This run uses the ASAP7 PDK with modified .lib files. The gates' delay, capacitance and power values were changed, so the results differ from those of the original ASAP7. The other PDK files (.lef, .gds, wire RC) are unchanged.

--- config.mk ---
export PLATFORM = asap7
export DESIGN_NAME = hamming_stream_encoder
export DESIGN_NICKNAME = d
export VERILOG_FILES = /design/src/rtl/hamming_pkg.sv /design/src/rtl/hamming_enc_core.sv /design/src/rtl/hamming_stream_encoder.sv
export SDC_FILE = /design/constraint.sdc
export NUM_CORES = 1
export LEC_CHECK = 0
export ABC_AREA = 1
export ABC_CLOCK_PERIOD_IN_PS = 1100
export BUFFER_PORTS_ARGS = -buffer_cell BUFx2_ASAP7_75t_R
export CELL_PAD_IN_SITES_DETAIL_PLACEMENT = 1
export CELL_PAD_IN_SITES_GLOBAL_PLACEMENT = 1
export CORE_ASPECT_RATIO = 0.5
export CORE_MARGIN = 0.75
export CORE_UTILIZATION = 48
export CORNER = TC
export DETAILED_ROUTE_END_ITERATION = 8
export GPL_ROUTABILITY_DRIVEN = 0
export GPL_TIMING_DRIVEN = 0
export PLACE_DENSITY_LB_ADDON = 0.1
export SETUP_SLACK_MARGIN = 5.0
export SLEW_MARGIN = 25
export SYNTH_ARGS = -nofsm -noshare
export SYNTH_HDL_FRONTEND = slang
export SYNTH_HIERARCHICAL = 1
export SYNTH_MINIMUM_KEEP_SIZE = 0
export SYNTH_SLANG_ARGS = --single-unit
export TC_NLDM_LIB_FILES = /design/modified/asap7sc7p5t_AO_RVT_TT_nldm_211120.lib /design/modified/asap7sc7p5t_INVBUF_RVT_TT_nldm_220122.lib /design/modified/asap7sc7p5t_OA_RVT_TT_nldm_211120.lib /design/modified/asap7sc7p5t_SIMPLE_RVT_TT_nldm_211120.lib /design/modified/asap7sc7p5t_SEQ_RVT_TT_nldm_220123.lib
--- constraint.sdc ---
# times in ps, capacitances in fF
create_clock -name clk_enc -period 1100 [get_ports clk_enc]
set_input_delay 110 -clock clk_enc [delete_from_list [all_inputs] [get_ports clk_enc]]
set_output_delay 110 -clock clk_enc [all_outputs]
set_load 5 [all_outputs]
--- src/rtl/hamming_pkg.sv ---
// ============================================================================
//  Module   : hamming_pkg
//  Brief    : Shared Hamming sizing and position helpers for the ECC datapath.
//  Revision : 1.0 - initial release
// ============================================================================
`default_nettype none

package hamming_pkg;

  localparam int INJ_POS_W = 8;

  // Smallest r with 2^r >= data_w + r + 1.
  function automatic int calc_r(input int data_w);
    int r;
    r = 0;
    for (int i = 1; i < 8; i++) begin
      if (r == 0 && (1 << i) >= data_w + i + 1) r = i;
    end
    return r;
  endfunction

  function automatic bit is_pow2(input int pos);
    return (pos > 0) && ((pos & (pos - 1)) == 0);
  endfunction

  function automatic int cw_width(input int data_w, input bit secded);
    return data_w + calc_r(data_w) + (secded ? 1 : 0);
  endfunction

  // 1-based codeword position of data bit j (0-based).
  function automatic int data_pos(input int j);
    int cnt;
    int pos;
    cnt = 0;
    pos = 0;
    for (int p = 1; p < 256; p++) begin
      if (pos == 0 && !is_pow2(p)) begin
        if (cnt == j) pos = p;
        cnt++;
      end
    end
    return pos;
  endfunction

endpackage

`default_nettype wire

--- src/rtl/hamming_enc_core.sv ---
// ============================================================================
//  Module   : hamming_enc_core
//  Brief    : Combinational Hamming encoder, optional overall parity MSB.
//  Revision : 1.0 - initial release
// ============================================================================
`default_nettype none

module hamming_enc_core
  import hamming_pkg::*;
#(
  parameter int DATA_W = 4,
  parameter bit SECDED = 1'b0,
  localparam int CW_W = cw_width(DATA_W, SECDED)
) (
  input  logic [DATA_W-1:0] i_data,
  output logic [CW_W-1:0]   o_cw
);

  localparam int R_W    = calc_r(DATA_W);
  localparam int BASE_W = DATA_W + R_W;

  // Data-bearing positions covered by parity bit 2^k.
  function automatic logic [BASE_W-1:0] cov_mask(input int k);
    logic [BASE_W-1:0] m;
    m = '0;
    for (int p = 1; p <= BASE_W; p++) begin
      if (((p >> k) & 1) == 1 && !is_pow2(p)) m[p-1] = 1'b1;
    end
    return m;
  endfunction

  logic [BASE_W-1:0] w_placed;
  logic [BASE_W-1:0] w_base;
  logic [R_W-1:0]    w_par;

  generate
    for (genvar k = 0; k < R_W; k++) begin : g_pslot
      assign w_placed[(1 << k) - 1] = 1'b0;
      assign w_par[k] = ^(w_placed & cov_mask(k));
    end
    for (genvar j = 0; j < DATA_W; j++) begin : g_dslot
      assign w_placed[data_pos(j) - 1] = i_data[j];
    end
  endgenerate

  always_comb begin
    w_base = w_placed;
    for (int k = 0; k < R_W; k++) begin
      w_base[(1 << k) - 1] = w_par[k];
    end
  end

  generate
    if (SECDED) begin : g_secded
      assign o_cw = {^w_base, w_base};
    end else begin : g_plain
      assign o_cw = w_base;
    end
  endgenerate

endmodule

`default_nettype wire

--- src/rtl/hamming_stream_encoder.sv ---
// ============================================================================
//  Module   : hamming_stream_encoder
//  Brief    : Streaming Hamming encoder, 2-entry output buffer, one-shot error
//             injection and output word counter. HAMMING_SECDED_EN adds an
//             overall even-parity MSB.
//  Revision : 1.0 - initial release
// ============================================================================
`default_nettype none

module hamming_stream_encoder
  import hamming_pkg::*;
#(
  parameter int DATA_W = 4,
  parameter int CNT_W  = 16,
`ifdef HAMMING_SECDED_EN
  localparam bit SECDED = 1'b1,
`else
  localparam bit SECDED = 1'b0,
`endif
  localparam int CW_W = cw_width(DATA_W, SECDED)
) (
  input  logic                 clk_enc,
  input  logic                 rst_enc,
  input  logic [DATA_W-1:0]    enc_data,
  input  logic                 enc_valid,
  output logic                 enc_ready,
  output logic [CW_W-1:0]      codeword_out,
  output logic                 out_valid,
  input  logic                 out_ready,
  input  logic                 inj_arm,
  input  logic [INJ_POS_W-1:0] inj_pos,
  output logic                 inj_armed,
  output logic [CNT_W-1:0]     word_cnt
);

  localparam logic [INJ_POS_W-1:0] C_MAX_POS = INJ_POS_W'(CW_W);
  localparam logic [CW_W-1:0]      C_ONE     = CW_W'(1);

  logic [CW_W-1:0]      r_head;
  logic [CW_W-1:0]      r_tail;
  logic [1:0]           r_occ;
  logic                 r_inj_armed;
  logic [INJ_POS_W-1:0] r_inj_pos;
  logic [CNT_W-1:0]     r_word_cnt;

  logic [CW_W-1:0] w_enc_cw;
  logic [CW_W-1:0] w_flip;
  logic [CW_W-1:0] w_in_cw;
  logic            w_accept;
  logic            w_release;
  logic            w_arm_ok;

  hamming_enc_core #(
    .DATA_W (DATA_W),
    .SECDED (SECDED)
  ) u_core (
    .i_data (enc_data),
    .o_cw   (w_enc_cw)
  );

  assign enc_ready    = (r_occ != 2'd2) && !rst_enc;
  assign out_valid    = (r_occ != 2'd0);
  assign codeword_out = r_head;
  assign inj_armed    = r_inj_armed;
  assign word_cnt     = r_word_cnt;

  assign w_accept  = enc_valid && enc_ready;
  assign w_release = out_valid && out_ready;
  assign w_arm_ok  = inj_arm && (inj_pos != '0) && (inj_pos <= C_MAX_POS);
  assign w_flip    = r_inj_armed ? (C_ONE << (r_inj_pos - 1'b1)) : '0;
  assign w_in_cw   = w_enc_cw ^ w_flip;

  always_ff @(posedge clk_enc) begin
    if (rst_enc) begin
      r_head      <= '0;
      r_tail      <= '0;
      r_occ       <= 2'd0;
      r_inj_armed <= 1'b0;
      r_inj_pos   <= '0;
      r_word_cnt  <= '0;
    end else begin
      // Head is the output register; tail only fills when head is stalled.
      case ({w_accept, w_release})
        2'b11: r_head <= w_in_cw;
        2'b10: begin
          if (r_occ == 2'd0) r_head <= w_in_cw;
          else               r_tail <= w_in_cw;
          r_occ <= r_occ + 2'd1;
        end
        2'b01: begin
          r_head <= r_tail;
          r_occ  <= r_occ - 2'd1;
        end
        default: ;
      endcase

      if (w_release) r_word_cnt <= r_word_cnt + CNT_W'(1);

      // A same-cycle arm wins over the clear so it targets the next accept.
      if (w_accept) r_inj_armed <= 1'b0;
      if (w_arm_ok) begin
        r_inj_armed <= 1'b1;
        r_inj_pos   <= inj_pos;
      end
    end
  end

endmodule

`default_nettype wire

--- asap7_excerpts/config.mk ---
# From asap7/config.mk (excerpt)
# The design's config.mk overrides what is set with ?=.
export DONT_USE_CELLS          = *x1p*_ASAP7* *xp*_ASAP7*
export DONT_USE_CELLS          += SDF* ICG*
export PLACE_DENSITY ?= 0.60
export MIN_ROUTING_LAYER       ?= M2
export MIN_CLK_ROUTING_LAYER   ?= M4
export MAX_ROUTING_LAYER       ?= M7
--- asap7_excerpts/tech.lef ---
# From asap7/lef/asap7_tech_1x_201209.lef (excerpt)
LAYER M2
  TYPE ROUTING ;
  DIRECTION HORIZONTAL ;
  WIDTH 0.018 ;
  PITCH 0.045 0.036 ;
END M2
LAYER M3
  TYPE ROUTING ;
  DIRECTION VERTICAL ;
  PITCH 0.036 ;
  WIDTH 0.018 ;
END M3
LAYER M4
  TYPE ROUTING ;
  DIRECTION HORIZONTAL ;
  PITCH 0.048 ;
  WIDTH 0.024 ;
END M4
LAYER M5
  TYPE ROUTING ;
  DIRECTION VERTICAL ;
  PITCH 0.048 ;
  WIDTH 0.024 ;
END M5
LAYER M6
  TYPE ROUTING ;
  DIRECTION HORIZONTAL ;
  PITCH 0.064 ;
  WIDTH 0.032 ;
END M6
LAYER M7
  TYPE ROUTING ;
  DIRECTION VERTICAL ;
  PITCH 0.064 ;
  WIDTH 0.032 ;
  TYPE ROUTING ;
  DIRECTION VERTICAL ;
END M7
# From asap7/lef/asap7sc7p5t_28_R_1x_220121a.lef (excerpt)
SITE asap7sc7p5t
  CLASS CORE ;
  SIZE 0.054 BY 0.270 ;
END asap7sc7p5t
--- asap7_excerpts/setRC.tcl ---
# From asap7/setRC.tcl (excerpt)
# kohm/um and fF/um, for estimates until the routed wires are extracted.
set_layer_rc -layer M2 -resistance 4.62311E-02 -capacitance 1.84542E-01
set_layer_rc -layer M3 -resistance 3.63251E-02 -capacitance 1.53955E-01
set_layer_rc -layer M4 -resistance 2.03083E-02 -capacitance 1.89434E-01
set_layer_rc -layer M5 -resistance 1.93005E-02 -capacitance 1.71593E-01
set_layer_rc -layer M6 -resistance 1.18619E-02 -capacitance 1.76146E-01
set_layer_rc -layer M7 -resistance 1.25311E-02 -capacitance 1.47030E-01
set_wire_rc -signal -resistance 3.23151E-02 -capacitance 1.73323E-01
set_wire_rc -clock -resistance 5.13971E-02 -capacitance 1.44549E-01
--- asap7_excerpts/modified/cells.lib ---
/* modified .lib (not the original values) */
/* Excerpt of the modified library that the flow read. It holds, for a selection of cell families,
   the type with the most total area after synthesis (run 1). It also covers part of the worst setup
   path after layout (run 1). Delay tables are given for some arcs of that path, cut to the rows and
   columns near its slews and loads. Further tables are examples, with their first few index points
   only. All files have the units and conditions of the first. Everything else is left out. */
/* /design/modified/asap7sc7p5t_AO_RVT_TT_nldm_211120.lib (modified) */
library (asap7sc7p5t_AO_RVT_TT_nldm_211120) {
  delay_model : table_lookup;
  capacitive_load_unit (1,ff);
  leakage_power_unit : "1pW";
  time_unit : "1ps";
  voltage_unit : "1V";
  nom_voltage : 0.7;
  lu_table_template (delay_template_7x7_x1) {
    variable_1 : input_net_transition;
    variable_2 : total_output_net_capacitance;
  }
  cell (AO21x1_ASAP7_75t_R) {
    area : 0.08748;
    leakage_power () {
      value : 251.159;
    }
    pin (Y) {
      direction : output;
      function : "(A1 * A2) + (B)";
      max_capacitance : 46.08;
      timing () {
        related_pin : "A1";
        timing_sense : positive_unate;
        timing_type : combinational;
        cell_rise (delay_template_7x7_x1) {
          index_1 ("5, 10");
          index_2 ("0.72, 1.44");
          values ( \
            "24.4013, 29.1907", \
            "26.0227, 30.8097" \
          );
        }
      }
    }
    pin (A1) {
      direction : input;
      capacitance : 0.822917;
    }
    pin (A2) {
      direction : input;
      capacitance : 0.84363;
    }
    pin (B) {
      direction : input;
      capacitance : 0.844691;
    }
  }
}
/* /design/modified/asap7sc7p5t_INVBUF_RVT_TT_nldm_220122.lib (modified) */
library (asap7sc7p5t_INVBUF_RVT_TT_nldm_211120) {
  lu_table_template (delay_template_7x7_x1) {
    variable_1 : input_net_transition;
    variable_2 : total_output_net_capacitance;
  }
  power_lut_template (power_template_7x7_x1) {
    variable_1 : input_transition_time;
    variable_2 : total_output_net_capacitance;
  }
  cell (BUFx2_ASAP7_75t_R) {
    area : 0.0729;
    leakage_power () {
      value : 155.526;
    }
    pin (Y) {
      direction : output;
      function : "A";
      max_capacitance : 92.16;
      timing () {
        related_pin : "A";
        timing_sense : positive_unate;
        timing_type : combinational;
        cell_rise (delay_template_7x7_x1) {
          index_1 ("5, 10");
          index_2 ("1.44, 2.88, 5.76");
          values ( \
            "17.4819, 20.9046, 27.0723", \
            "19.317, 22.6678, 28.9485" \
          );
        }
      }
    }
    pin (A) {
      direction : input;
      capacitance : 0.560993;
    }
  }
  cell (INVx1_ASAP7_75t_R) {
    area : 0.04374;
    leakage_power () {
      value : 67.5296;
    }
    pin (Y) {
      direction : output;
      function : "!A";
      max_capacitance : 46.08;
      internal_power () {
        related_pin : "A";
        rise_power (power_template_7x7_x1) {
          index_1 ("5, 10, 20");
          index_2 ("0.72, 1.44, 2.88");
          values ( \
            "0.141028, 0.144718, 0.147211", \
            "0.134835, 0.138316, 0.139382", \
            "0.132663, 0.134864, 0.139238" \
          );
        }
      }
    }
    pin (A) {
      direction : input;
      capacitance : 0.706718;
    }
  }
  cell (INVx8_ASAP7_75t_R) {
    area : 0.1458;
    pin (Y) {
      direction : output;
      function : "!A";
      max_capacitance : 368.64;
      timing () {
        related_pin : "A";
        timing_sense : negative_unate;
        timing_type : combinational;
        cell_rise (delay_template_7x7_x1) {
          index_1 ("40, 80");
          index_2 ("5.76, 11.52");
          values ( \
            "21.5203, 28.8196", \
            "28.7791, 38.8609" \
          );
        }
      }
    }
    pin (A) {
      direction : input;
      capacitance : 5.25605;
    }
  }
}
/* /design/modified/asap7sc7p5t_OA_RVT_TT_nldm_211120.lib (modified) */
library (asap7sc7p5t_OA_RVT_TT_nldm_211120) {
  lu_table_template (delay_template_7x7_x1) {
    variable_1 : input_net_transition;
    variable_2 : total_output_net_capacitance;
  }
  cell (OA21x2_ASAP7_75t_R) {
    area : 0.10206;
    leakage_power () {
      value : 202.717;
    }
    pin (Y) {
      direction : output;
      function : "(A1 * B) + (A2 * B)";
      max_capacitance : 92.16;
      timing () {
        related_pin : "A1";
        timing_sense : positive_unate;
        timing_type : combinational;
        cell_rise (delay_template_7x7_x1) {
          index_1 ("5, 10, 20");
          index_2 ("1.44, 2.88");
          values ( \
            "23.7694, 27.9254", \
            "25.4833, 29.6364", \
            "29.2137, 33.3037" \
          );
        }
      }
    }
    pin (A1) {
      direction : input;
      capacitance : 0.75437;
    }
    pin (A2) {
      direction : input;
      capacitance : 0.795452;
    }
    pin (B) {
      direction : input;
      capacitance : 0.778809;
    }
  }
}
/* /design/modified/asap7sc7p5t_SIMPLE_RVT_TT_nldm_211120.lib (modified) */
library (asap7sc7p5t_SIMPLE_RVT_TT_nldm_211120) {
  lu_table_template (delay_template_7x7_x1) {
    variable_1 : input_net_transition;
    variable_2 : total_output_net_capacitance;
  }
  power_lut_template (power_template_7x7_x1) {
    variable_1 : input_transition_time;
    variable_2 : total_output_net_capacitance;
  }
  cell (AND2x4_ASAP7_75t_R) {
    area : 0.1458;
    pin (Y) {
      direction : output;
      function : "(A * B)";
      max_capacitance : 184.32;
      timing () {
        related_pin : "B";
        timing_sense : positive_unate;
        timing_type : combinational;
        cell_fall (delay_template_7x7_x1) {
          index_1 ("20, 40, 80");
          index_2 ("2.88, 5.76, 11.52");
          values ( \
            "34.4345, 38.9004, 46.3693", \
            "43.6696, 48.228, 56.0012", \
            "56.5167, 61.4864, 69.5397" \
          );
        }
      }
    }
    pin (A) {
      direction : input;
      capacitance : 1.06373;
    }
    pin (B) {
      direction : input;
      capacitance : 1.02587;
    }
  }
  cell (AND3x1_ASAP7_75t_R) {
    area : 0.08748;
    leakage_power () {
      value : 152.148;
    }
    pin (Y) {
      direction : output;
      function : "(A * B * C)";
      max_capacitance : 46.08;
    }
    pin (A) {
      direction : input;
      capacitance : 0.613345;
    }
    pin (B) {
      direction : input;
      capacitance : 0.575136;
    }
    pin (C) {
      direction : input;
      capacitance : 0.574382;
    }
  }
  cell (NAND2x1_ASAP7_75t_R) {
    area : 0.08748;
    leakage_power () {
      value : 154.188;
    }
    pin (Y) {
      direction : output;
      function : "(!A) + (!B)";
      max_capacitance : 46.08;
      timing () {
        related_pin : "A";
        timing_sense : negative_unate;
        timing_type : combinational;
        cell_rise (delay_template_7x7_x1) {
          index_1 ("5, 10");
          index_2 ("0.72, 1.44, 2.88");
          values ( \
            "12.1412, 15.6093, 22.3737", \
            "14.1482, 17.7302, 24.472" \
          );
        }
      }
    }
    pin (A) {
      direction : input;
      capacitance : 1.32685;
    }
    pin (B) {
      direction : input;
      capacitance : 1.32704;
    }
  }
  cell (NOR2x1_ASAP7_75t_R) {
    area : 0.08748;
    leakage_power () {
      value : 124.735;
    }
    pin (Y) {
      direction : output;
      function : "(!A * !B)";
      max_capacitance : 46.08;
      internal_power () {
        related_pin : "B";
        rise_power (power_template_7x7_x1) {
          index_1 ("5, 10, 20");
          index_2 ("0.72, 1.44, 2.88");
          values ( \
            "0.191588, 0.195343, 0.198041", \
            "0.185514, 0.191292, 0.192894", \
            "0.181343, 0.184422, 0.187842" \
          );
        }
      }
    }
    pin (A) {
      direction : input;
      capacitance : 1.04141;
    }
    pin (B) {
      direction : input;
      capacitance : 1.05787;
    }
  }
  cell (NOR2x2_ASAP7_75t_R) {
    area : 0.1458;
    pin (Y) {
      direction : output;
      function : "(!A * !B)";
      max_capacitance : 92.16;
      timing () {
        related_pin : "B";
        timing_sense : negative_unate;
        timing_type : combinational;
        cell_rise (delay_template_7x7_x1) {
          index_1 ("10, 20");
          index_2 ("5.76, 11.52, 23.04");
          values ( \
            "17.9036, 28.7336, 50.4418", \
            "20.9162, 31.8311, 53.4014" \
          );
        }
      }
    }
    pin (A) {
      direction : input;
      capacitance : 2.00802;
    }
    pin (B) {
      direction : input;
      capacitance : 2.13286;
    }
  }
  cell (OR3x1_ASAP7_75t_R) {
    area : 0.08748;
    leakage_power () {
      value : 140.277;
    }
    pin (Y) {
      direction : output;
      function : "(A) + (B) + (C)";
      max_capacitance : 46.08;
      timing () {
        related_pin : "B";
        timing_sense : positive_unate;
        timing_type : combinational;
        cell_fall (delay_template_7x7_x1) {
          index_1 ("20, 40");
          index_2 ("0.72, 1.44, 2.88, 5.76");
          values ( \
            "34.3724, 38.3541, 44.9412, 56.3681", \
            "39.3455, 43.3757, 50.0169, 61.481" \
          );
        }
      }
    }
    pin (A) {
      direction : input;
      capacitance : 0.715726;
    }
    pin (B) {
      direction : input;
      capacitance : 0.669205;
    }
    pin (C) {
      direction : input;
      capacitance : 0.669551;
    }
  }
  cell (XOR2x2_ASAP7_75t_R) {
    area : 0.16038;
    leakage_power () {
      value : 375.693;
    }
    pin (Y) {
      direction : output;
      function : "(A * !B) + (!A * B)";
      max_capacitance : 92.16;
      timing () {
        related_pin : "A";
        timing_sense : positive_unate;
        timing_type : combinational;
        when : "!B";
        cell_rise (delay_template_7x7_x1) {
          index_1 ("5, 10");
          index_2 ("1.44, 2.88");
          values ( \
            "25.533, 29.8633", \
            "26.8701, 31.1975" \
          );
        }
      }
    }
    pin (A) {
      direction : input;
      capacitance : 1.12342;
    }
    pin (B) {
      direction : input;
      capacitance : 1.18588;
    }
  }
}
/* /design/modified/asap7sc7p5t_SEQ_RVT_TT_nldm_220123.lib (modified) */
library (asap7sc7p5t_SEQ_RVT_TT_nldm_220123) {
  lu_table_template (delay_template_7x7) {
    variable_1 : input_net_transition;
    variable_2 : total_output_net_capacitance;
  }
  power_lut_template (passive_power_template_7x1) {
    variable_1 : input_transition_time;
  }
  cell (DFFHQNx1_ASAP7_75t_R) {
    area : 0.2916;
    leakage_power () {
      value : 259.603;
    }
    pin (QN) {
      direction : output;
      function : "IQN";
      max_capacitance : 46.08;
      timing () {
        related_pin : "CLK";
        timing_sense : non_unate;
        timing_type : rising_edge;
        cell_rise (delay_template_7x7) {
          index_1 ("20, 40");
          index_2 ("2.88, 5.76, 11.52");
          values ( \
            "74.3896, 89.6925, 116.872", \
            "80.6096, 95.9076, 123.103" \
          );
        }
      }
    }
    pin (CLK) {
      direction : input;
      capacitance : 0.493725;
      internal_power () {
        when : "(!D * !QN)";
        fall_power (passive_power_template_7x1) {
          index_1 ("5, 10, 20");
          values ( \
            "0.4935, 0.490548, 0.485475" \
          );
        }
      }
    }
    pin (D) {
      direction : input;
      capacitance : 0.581175;
    }
    ff (IQN,IQNN) {
      clocked_on : "CLK";
      next_state : "!D";
    }
  }
}
# results with the modified .lib
## Use of the excerpt's cells after synthesis (run 1)

Cells by type:

| cell | count | area (um^2) |
|---|---|---|
| DFFHQNx1 | 41 | 11.956 |
| NOR2x1 | 65 | 5.686 |
| INVx1 | 63 | 2.756 |
| OA21x2 | 25 | 2.552 |
| NAND2x1 | 20 | 1.750 |
| AND3x1 | 16 | 1.400 |
| AND2x4 | 7 | 1.021 |
| OR3x1 | 11 | 0.962 |
| BUFx2 | 9 | 0.656 |
| NOR2x2 | 4 | 0.583 |
| XOR2x2 | 3 | 0.481 |
| AO21x1 | 3 | 0.262 |
| INVx8 | 1 | 0.146 |
| types not in the excerpt (20) | 59 | 7.975 |
| total | 327 | 38.185 |

## Slew, load and delay along the final worst setup path (run 1)

With extracted wires. A load is pins plus wire; the timer also models wire resistance, so a delay can differ from the table's value at that load.

- Path type: register to register
- Clock arrival at the launching flip-flop: 58.6 ps

Arcs:

| cell | arc | edge in and out | wire delay to the input (ps) | input transition (ps) | fanout | output load (fF) | arc delay (ps) |
|---|---|---|---|---|---|---|---|
| DFFHQNx1 | CLK to QN | rise to rise | 0.0 | 26.8 | 4 | 6.72 | 96.1 |
| INVx4 | A to Y | rise to fall | 0.5 | 81.6 | 2 | 3.03 | 23.8 |
| NOR2x2 | A to Y | fall to rise | 0.3 | 28.9 | 4 | 6.20 | 23.9 |
| NOR2x2 | B to Y | rise to fall | 1.2 | 33.6 | 5 | 11.10 | 31.7 |
| INVx8 | A to Y | fall to rise | 0.7 | 45.3 | 6 | 7.53 | 24.7 |
| AND3x4 | A to Y | rise to rise | 0.5 | 28.9 | 3 | 4.91 | 51.0 |
| INVx3 | A to Y | rise to fall | 0.4 | 28.6 | 1 | 2.30 | 15.8 |
| NOR2x2 | B to Y | fall to rise | 0.2 | 17.2 | 8 | 9.88 | 26.5 |
| INVx5 | A to Y | rise to fall | 2.8 | 50.4 | 7 | 5.81 | 23.9 |
| OR3x1 | B to Y | fall to fall | 0.6 | 27.6 | 1 | 1.54 | 40.6 |
| AND2x4 | B to Y | fall to fall | 0.3 | 20.1 | 1 | 0.61 | 30.9 |

- Arrival time: 454.9 ps
- Data required time: 1155.1 ps
- Slack: 700.2 ps

# results with the modified .lib
==> run summary, run 1 <==
Outcome = finished, final reports clean
Syn_nets = 344
R2r setup slk = 700 ps
Seq/Total Area, Yosys = 31.3%
F_max = 2.50 GHz
CTS sink count = 41
Clock root cell = BUFx4
DR WL/cell = 1.55 µm
Avg Cell Area, Syn = 0.117 µm²
Slew Limit Fails = 0
Pwr Total = 0.000133 W
Post-CTS Hold Fix Bufs = 0
GR Util M3 = 16.9%
Reg2reg end = r_tail[6]
GR Layer Usage M2 = 17.0%
Final Hold Fails = 0
# port buffers = 41
Period Utilization, post-route = 36.3%
CTS Buf Count = 5
CTS tree = done
Htree depth = 2
Worst slew pin tran = 92.4 ps
WP data arrival = 455 ps
Die area = 110 µm²
Nets@finish = 392
First-pass GRT wire length = 1130 µm
Largest net degree at the start of global routing = 14
Global-route M4 utilization = 2.99%
Vias in the first global route = 2658
Post-CTS Setup Inserts = 0
Worst IR drop on VDD = 1320 µV
Worst Setup SP = r_occ[0]
Worst-path clk slew = 27 ps
Share of cells above drive strength 1 = 32.2%
RSZ-0062 raised after global routing = no
Final number of setup-violating endpoints = 0
DP HPWL = 551 µm
Critical path class = reg -> reg
Max clock buf depth = 2
Hold WC Path Type = in -> reg
Die height = 7.81 µm
Yosys reg bits = 41
FF-to-FF path depth = 10
Aggregate global-route resource usage = 8.05%
Fillcell total = 616
Hold_sp = rst_enc
Row cnt = 23
# Max-Cap Violations = 0
Post-Syn Instances = 327
Commonest non-fill, non-tap cell in the layout = NOR2x1
ANT nets after route = 0
Clk_skew = 4.33 ps
Initial core utilization = 48.9%
# diodes = 0
R2R Path Start = r_occ[0]
Most frequent cells in the layout = NOR2x1, INVx1, BUFx2
PostCTS Resize Cnt = 0
Nature of the critical path startpoint = flip-flop
Drt total wl = 655 µm
Setup_tns = 0 ps
Yosys cell types = 33
Worst-skew pair later-pin latency = 59 ps
GR peak layer = M2
CP Capture Type = flip-flop
Ys Warns = 33
Drc violations = 0
Mapped cell area = 38.2 µm²
Setup crit end = r_tail[6]
Overflow after GRT = 0
Slew headroom = 71.1%
Post-DR vias/cell = 6.01
Detailed-route via count = 2535
Synthesis-to-finish area growth = 15.2%
Power per Cell Area = 3040 nW/µm²
Total instance count after detailed placement = 414
Critical Path RT = 1155 ps
Fin crit period = 400 ps
CP Max Fanout = 8
Number of DRC markers after the initial detailed-route iteration = 34
Final std cells w/o fill = 422
Die X = 14.1 µm
Pre-antenna DRT Iters = 2
Placeable Area = 78.1 µm²
Ports = 43
Leakage power figure = 50.7 nW
## cell type report
cell class / instances / area, µm² / area share, %
multi-input combinational: 204 / 21.8 / 49.5
clock buffer: 8 / 1.46 / 3.32
sequential: 41 / 12.0 / 27.2
buffer: 11 / 0.948 / 2.16
timing repair buffer: 41 / 2.99 / 6.80
tap: 46 / 1.34 / 3.05
inverter: 71 / 3.50 / 7.96
## cell families (layout without fill, tap and decap cells)
| family | after synthesis | after routing | synth area share, % |
|---|---|---|---|
| AOI/OAI and AO/OA | 38 | 38 | 10.5 |
| buffers and inverters | 82 | 131 | 11.6 |
| and+or+nand+nor | 160 | 160 | 43.9 |
| xor gates and xnor gates | 6 | 6 | 2.60 |
| DFF | 41 | 41 | 31.3 |
## per-layer routing
metal | part of all wire [%] | vias to the layer above | wire length (µm)
M2 | 45 | 1347 | 293
M4 | 5.3 | 21 | 35
M3 | 47 | 71 | 309
M7 | 0 | - | 0
M1 | - | 1096 | -
M6 | 0 | 0 | 0
M5 | 2.4 | 0 | 16
## sequential cells by signal, indices dropped and copies added, names as in the netlist
register      flops
inj_armed         1
r_inj_pos         8
codeword_out      7
r_tail            7
r_occ             2
word_cnt         16
## how the worst min path moves through the flow
| stage | endpoint | depth (start not counted) | slack (ps) |
|---|---|---|---|
| global placement | r_inj_pos[5] | 2 | 82 |
| global route | word_cnt[15] | 2 | 64 |
| finish | word_cnt[15] | 2 | 66 |
| floorplan | r_inj_pos[5] | 2 | 80 |
| CTS | word_cnt[15] | 2 | 65 |
| detailed placement | r_inj_pos[5] | 2 | 85 |
## critical path, cell delays in order, from the launching register on
cell and delay (ps):
DFFHQNx1 96, INVx4 24, NOR2x2 24, NOR2x2 32, INVx8 25, AND3x4 51
INVx3 16, NOR2x2 26, INVx5 24, OR3x1 41, AND2x4 31
## per-stage QoR
stage,utilization (%),hold slack [ps],area [µm²],setup slack [ps]
finish,56.3,65.6,44.0,700
global route,56.3,63.9,44.0,687
CTS,56.3,64.7,44.0,701
detailed placement,54.4,85.0,42.5,693
global placement,54.4,81.9,42.5,696
floorplan,-,80.3,38.2,701
## cell usage after synthesis (all sizes together)
cell	number	area, µm²
AND2	12	1.46
AND3	18	1.71
AO21	4	0.365
AOI21	2	0.233
AOI211	1	0.175
BUF	11	0.948
DFFHQN	41	12.0
INV	71	3.50
NAND2	21	1.90
NAND3	3	0.481
NOR2	69	6.27
NOR3	23	3.69
OA21	25	2.55
OA211	4	0.467
OAI21	2	0.233
OR3	11	0.962
OR4	3	0.306
XNOR2	1	0.160
XOR2	5	0.831
## power by group
part	switching, W	leakage (nW)	internal, W	total [W]
clock	0.0000159	2.39	0.0000326	0.0000485
sequential	0.00000222	10.2	0.0000423	0.0000445
combinational	0.0000237	38.1	0.0000168	0.0000405
total	0.0000418	50.7	0.0000916	0.000133
(Power assumes the default switching activity.)
==> run 2, diff against run 1 <==
Settings changed: ABC_CLOCK_PERIOD_IN_PS 1100 to 330, CORE_UTILIZATION 48 to 40.
Clock period 1100 ps to 330 ps, I/O delays scaled along.
# results with the modified .lib
==> run summary, run 2 (synthesis gave the netlist of run 1 again) <==
Outcome = finished with violations
Failing checks = negative setup slack
Die X = 15.3 µm (+8.5%)
Most frequent cells in the layout = INVx1, NOR2x1, BUFx2
Die area = 129 µm² (+17%)
Top Layer Used = M5
Pre-antenna DRT Iters = 2 (unchanged)
Aggregate global-route resource usage = 7.84% (-0.21 points)
Largest net degree at the start of global routing = 16 (+2)
WP data arrival = 386 ps (-69 ps)
M4 Wirelength = 37 µm (+5.7%)
# port buffers = 41 (unchanged)
Die height = 8.41 µm (+7.7%)
Detailed-route via count = 2701 (+6.5%)
Synthesis-to-finish area growth = 27.5%
Power per Cell Area = 9390 nW/µm² (+210%)
Initial core utilization = 41.1% (-7.8 points)
Pwr Total = 0.000457 W (+240%)
Clock root cell = BUFx4
Total instance count after detailed placement = 418 (+0.97%)
CTS Buf Count = 5 (unchanged)
F_max = 2.95 GHz (+18%)
Slew Limit Fails = 0 (unchanged)
Crit-path most repeated cell = NOR2x2
Vias in the first global route = 2875 (+8.2%)
Slew headroom = 71.5% (+0.36 points)
Critical Path RT = 378 ps (-777 ps)
Hold WC Path Type = in -> reg
Max reg flops = 16 (unchanged)
Worst Hold Slack = 7.65 ps (-57.9 ps)
Clk_skew = 4.19 ps (-0.141 ps)
Final number of setup-violating endpoints = 12 (+12)
M2 wire length = 310 µm (+5.8%)
Row cnt = 25 (+8.7%)
Fin crit period = 339 ps (-61.3 ps)
Worst-skew pair later-pin latency = 62 ps (+2 ps)
Nature of the critical path startpoint = flip-flop
Htree depth = 2 (unchanged)
Drt total wl = 759 µm (+16%)
Pre-CTS setup slack = -62.7 ps (-756 ps)
Ports = 43 (unchanged)
Worst IR drop on VDD = 2670 µV (+100%)
Max clock buf depth = 2 (unchanged)
# diodes = 0 (unchanged)
M3 wire len = 385 µm (+25%)
DP HPWL = 549 µm (-0.20%)
Design Area, Final = 48.7 µm² (+11%)
Drc violations = 0 (unchanged)
ANT nets after route = 0 (unchanged)
Placed instance area = 42.8 µm² (+0.69%)
# Max-Cap Violations = 0 (unchanged)
Overflow after GRT = 0 (unchanged)
DR WL/cell = 1.63 µm (+4.9%)
Post-DR vias/cell = 5.80 (-3.5%)
Final Hold Fails = 0 (unchanged)
Period Utilization, post-route = 103% (+66 points)
CTS tree = done
Slowest stage delay, CP = 86 ps (-10 ps)
CP Max Fanout = 5 (-3)
Share of cells above drive strength 1 = 44.2% (+12 points)
Worst slew pin tran = 91.3 ps (-1.16 ps)
Critical-path top delay cell = DFFHQNx2
Placeable Area = 92.9 µm² (+19%)
Number of DRC markers after the initial detailed-route iteration = 18 (-47%)
First-pass GRT wire length = 1240 µm (+9.9%)
Final setup margin = -8.51 ps (-709 ps)
Critical path cell sequence = INVx4, NOR2x2, NOR2x2, AND3x4, NAND2x2, NOR2x1, INVx2, NAND2x1, AND3x2
CP Capture Type = flip-flop
R2r setup slk = -9 ps (-709 ps)
Nets@finish = 432 (+10%)
RSZ-0062 raised after global routing = yes
Final std cells w/o fill = 466 (+10%)
CTS sink count = 41 (unchanged)
Critical path class = reg -> reg
Leakage power figure = 60.5 nW (+19%)
Worst-path clk slew = 29 ps (+2 ps)
==> run 2: cell count changes in the layout (fill, tap and decap cells not counted), moves of 2 or more <==
cell / delta
BUFx3: +31
NOR2x2: +10
NOR2x1: -9
INVx1: -7
INVx2: +6
BUFx6f: +5
NAND2x1: -4
NAND2x2: +4
BUFx2: +2
DFFHQNx1: -2
DFFHQNx2: +2
==> run 2: report_power, final <==
part           internal [W]  total (W)  switching, W  leakage, nW
combinational     0.0000826   0.000175     0.0000925         48.3
clock             0.0000734   0.000134     0.0000610         1.83
sequential         0.000141   0.000147    0.00000608         10.3
==> run 2: metrics by stage <==
stage	TNS (ps)	utilization, %
2_1_floorplan	-571	-
3_3_place_gp	-946	46.1
3_5_place_dp	-1035	46.1
4_1_cts	-83.1	51.7
5_1_grt	-285	52.4
6_report	-41.5	52.4
==> run 2: final cells by class <==
type	count	area, µm²
Inverter	71	3.62
Multi-Input combinational cell	205	22.9
Clock buffer	6	0.948
Timing Repair Buffer	81	6.79
Tap cell	50	1.46
Clock inverter	2	0.204
Fill cell	684	44.3
Sequential cell	41	12.0
Buffer	10	0.802
==> run 2: timing repair <==
action / 4_1_cts / 5_1_grt
hold endpoints to repair: 4 / 0
setup buffers: 29 / 10
endpoints found under the setup margin: 25 / 27
cloned: 1 / 0
resized for setup: 19 / 4
pin swaps: 21 / 26
hold buffers: 3 / 0
==> run 2: metal layers <==
metal | up-vias | global-route usage [%]
M6 | 0 | 0
M3 | 74 | 16.9
M4 | 33 | 2.90
M1 | 1176 | -
M5 | 0 | 2.20
M7 | - | 0
M2 | 1418 | 15.9
==> run 2: worst max-delay path: cells and delay by family (launching register included) <==
| family | cells | cell delay [ps] |
|---|---|---|
| buffers and inverters | 2 | 40 |
| DFF | 1 | 86 |
| and+or+nand+nor | 7 | 197 |
==> run 2: final timing paths <==
path / startpoint / endpoint / depth (start not counted)
worst max-delay path: r_occ[1] / word_cnt[6] / 9
worst min-delay path: inj_pos[1] / r_inj_pos[1] / 2
worst max register to register: r_occ[1] / word_cnt[6] / 9
worst min register to register: r_inj_pos[5] / r_inj_pos[5] / 2
==> run 3, diff against run 2 <==
Settings changed: CORE_MARGIN 0.75 to unset.
# results with the modified .lib
==> run summary, run 3 (synthesis gave the netlist of run 1 again) <==
Outcome = finished with violations
Failing checks = negative setup slack
Slowest stage delay, CP = 83 ps (-3 ps)
Placed instance area = 42.8 µm² (unchanged)
Design Area, Final = 47.9 µm² (-1.6%)
Overflow after GRT = 0 (unchanged)
Initial core utilization = 41.1% (unchanged)
Die height = 8.91 µm (+5.9%)
Hold WC Path Type = in -> reg
Share of cells above drive strength 1 = 43.1% (-1.1 points)
CTS Buf Count = 5 (unchanged)
Leakage power figure = 58.8 nW (-2.9%)
DR WL/cell = 1.63 µm (+0.38%)
# diodes = 0 (unchanged)
Critical path class = reg -> reg
Clk_skew = 3.66 ps (-0.529 ps)
CTS tree = done
DP HPWL = 561 µm (+2.2%)
Final Hold Fails = 0 (unchanged)
Final setup margin = -8.64 ps (-0.131 ps)
Drc violations = 0 (unchanged)
Most frequent cells in the layout = INVx1, NOR2x1, BUFx2
Post-DR vias/cell = 5.76 (-0.54%)
Largest net degree at the start of global routing = 14 (-2)
Fillcell total = 684 (unchanged)
Placeable Area = 92.9 µm² (unchanged)
Critical-path top delay cell = DFFHQNx2
Critical path cell sequence = INVx4, NOR2x2, NOR2x2, NAND2x2, NOR3x1, NAND2x1, OR4x1, AND2x2, NOR3x1
RSZ-0062 raised after global routing = yes
Ports = 43 (unchanged)
Pre-antenna DRT Iters = 2 (unchanged)
Pwr Total = 0.000413 W (-9.6%)
WP data arrival = 385 ps (about the same)
Power per Cell Area = 8630 nW/µm² (-8.1%)
Max clock buf depth = 2 (unchanged)
CTS sink count = 41 (unchanged)
Clock root cell = BUFx4
Slew Limit Fails = 0 (unchanged)
Critical Path RT = 376 ps (-2 ps)
Max reg flops = 16 (unchanged)
ANT nets after route = 0 (unchanged)
Slew headroom = 71.7% (+0.20 points)
Detailed-route via count = 2669 (-1.2%)
Synthesis-to-finish area growth = 25.4%
CP Capture Type = flip-flop
Row cnt = 25 (unchanged)
Number of DRC markers after the initial detailed-route iteration = 37 (+19)
Worst-skew pair later-pin latency = 60 ps (-2 ps)
Nature of the critical path startpoint = flip-flop
Die area = 141 µm² (+9.4%)
Aggregate global-route resource usage = 7.13% (-0.71 points)
Drt total wl = 757 µm (-0.26%)
Setup_tns = -25.7 ps (+15.9 ps)
Worst IR drop on VDD = 2370 µV (-11%)
# port buffers = 41 (unchanged)
First-pass GRT wire length = 1270 µm (+2.1%)
Commonest non-fill, non-tap cell in the layout = INVx1
Die X = 15.8 µm (+3.3%)
F_max = 2.95 GHz (about the same)
Final number of setup-violating endpoints = 7 (-5)
Worst Hold Slack = 7.52 ps (-0.130 ps)
Nets@finish = 429 (-0.69%)
# Max-Cap Violations = 0 (unchanged)
Htree depth = 2 (unchanged)
Worst-path clk slew = 28 ps (-2 ps)
Period Utilization, post-route = 103% (about the same)
Worst slew pin tran = 90.6 ps (-0.641 ps)
Fin crit period = 339 ps (+0.131 ps)
CP Max Fanout = 4 (-1)
Vias in the first global route = 2940 (+2.3%)
==> run 3: cell types whose count changed in the layout (fill, tap and decap cells not counted) <==
cell	change
INVx1	+3
BUFx6f	-1
INVx2	-2
BUFx24	-1
INVx6	-1
BUFx3	-1
==> run 3: what timing repair did <==
action,4_1_cts,5_1_grt
hold endpoints to repair,4,0
pin swaps,12,19
setup endpoints to repair,25,24
hold buffers,3,0
cloned,1,0
gates resized for setup,18,3
setup buffers,28,6
==> run 3: critical path: cells and delay by family, from the launching register on <==
| family | cells | cell delay (ps) |
|---|---|---|
| AND/OR/NAND/NOR | 8 | 219 |
| flip-flops | 1 | 83 |
| buffers and inverters | 1 | 21 |
==> run 3: layout make-up <==
type | instances | area, µm² | area share (%)
multi-input combinational | 205 | 22.9 | 47.7
inverter | 71 | 3.56 | 7.43
tap | 50 | 1.46 | 3.04
buffer | 10 | 0.816 | 1.70
clock inverter | 2 | 0.160 | 0.335
timing repair buffer | 78 | 6.47 | 13.5
clock buffer | 6 | 0.583 | 1.22
sequential | 41 | 12.0 | 25.0
==> run 3: routing by layer <==
metal / up-vias / share of wire (%) / GRT usage, % / wire length [µm]
M3: 75 / 49 / 15.1 / 373
M1: 1169 / - / - / -
M5: 0 / 3.6 / 1.81 / 27
M6: 0 / 0 / 0 / 0
M2: 1397 / 41 / 14.7 / 312
M7: - / 0 / 0 / 0
M4: 28 / 5.8 / 2.73 / 44
==> run 3: worst paths after layout <==
check,cells past startpoint,slack (ps),startpoint,to
min,2,8,inj_pos[1],r_inj_pos[1]
max reg2reg,9,-9,r_occ[0],word_cnt[13]
min reg2reg,2,83,r_inj_pos[7],r_inj_pos[7]
max,9,-9,r_occ[0],word_cnt[13]
==> run 3: power breakdown <==
part	total (W)	leakage, nW	internal [W]	switching (W)
Sequential	0.000147	10.3	0.000141	0.00000606
Clock	0.0000942	0.995	0.0000398	0.0000544
Combinational	0.000172	47.4	0.0000801	0.0000915
Total	0.000413	58.8	0.000261	0.000152
==> run 3: metrics by stage <==
| stage | utilization, % | worst slack, ps | std cells |
|---|---|---|---|
| after global placement | 46.1 | -59.6 | 418 |
| after detailed placement | 46.1 | -61.6 | 418 |
| after CTS | 51.1 | -12.1 | 458 |
| after global routing | 51.5 | -17.6 | 463 |
| after floorplan | - | -38.5 | 327 |
| final | 51.5 | -8.64 | 463 |
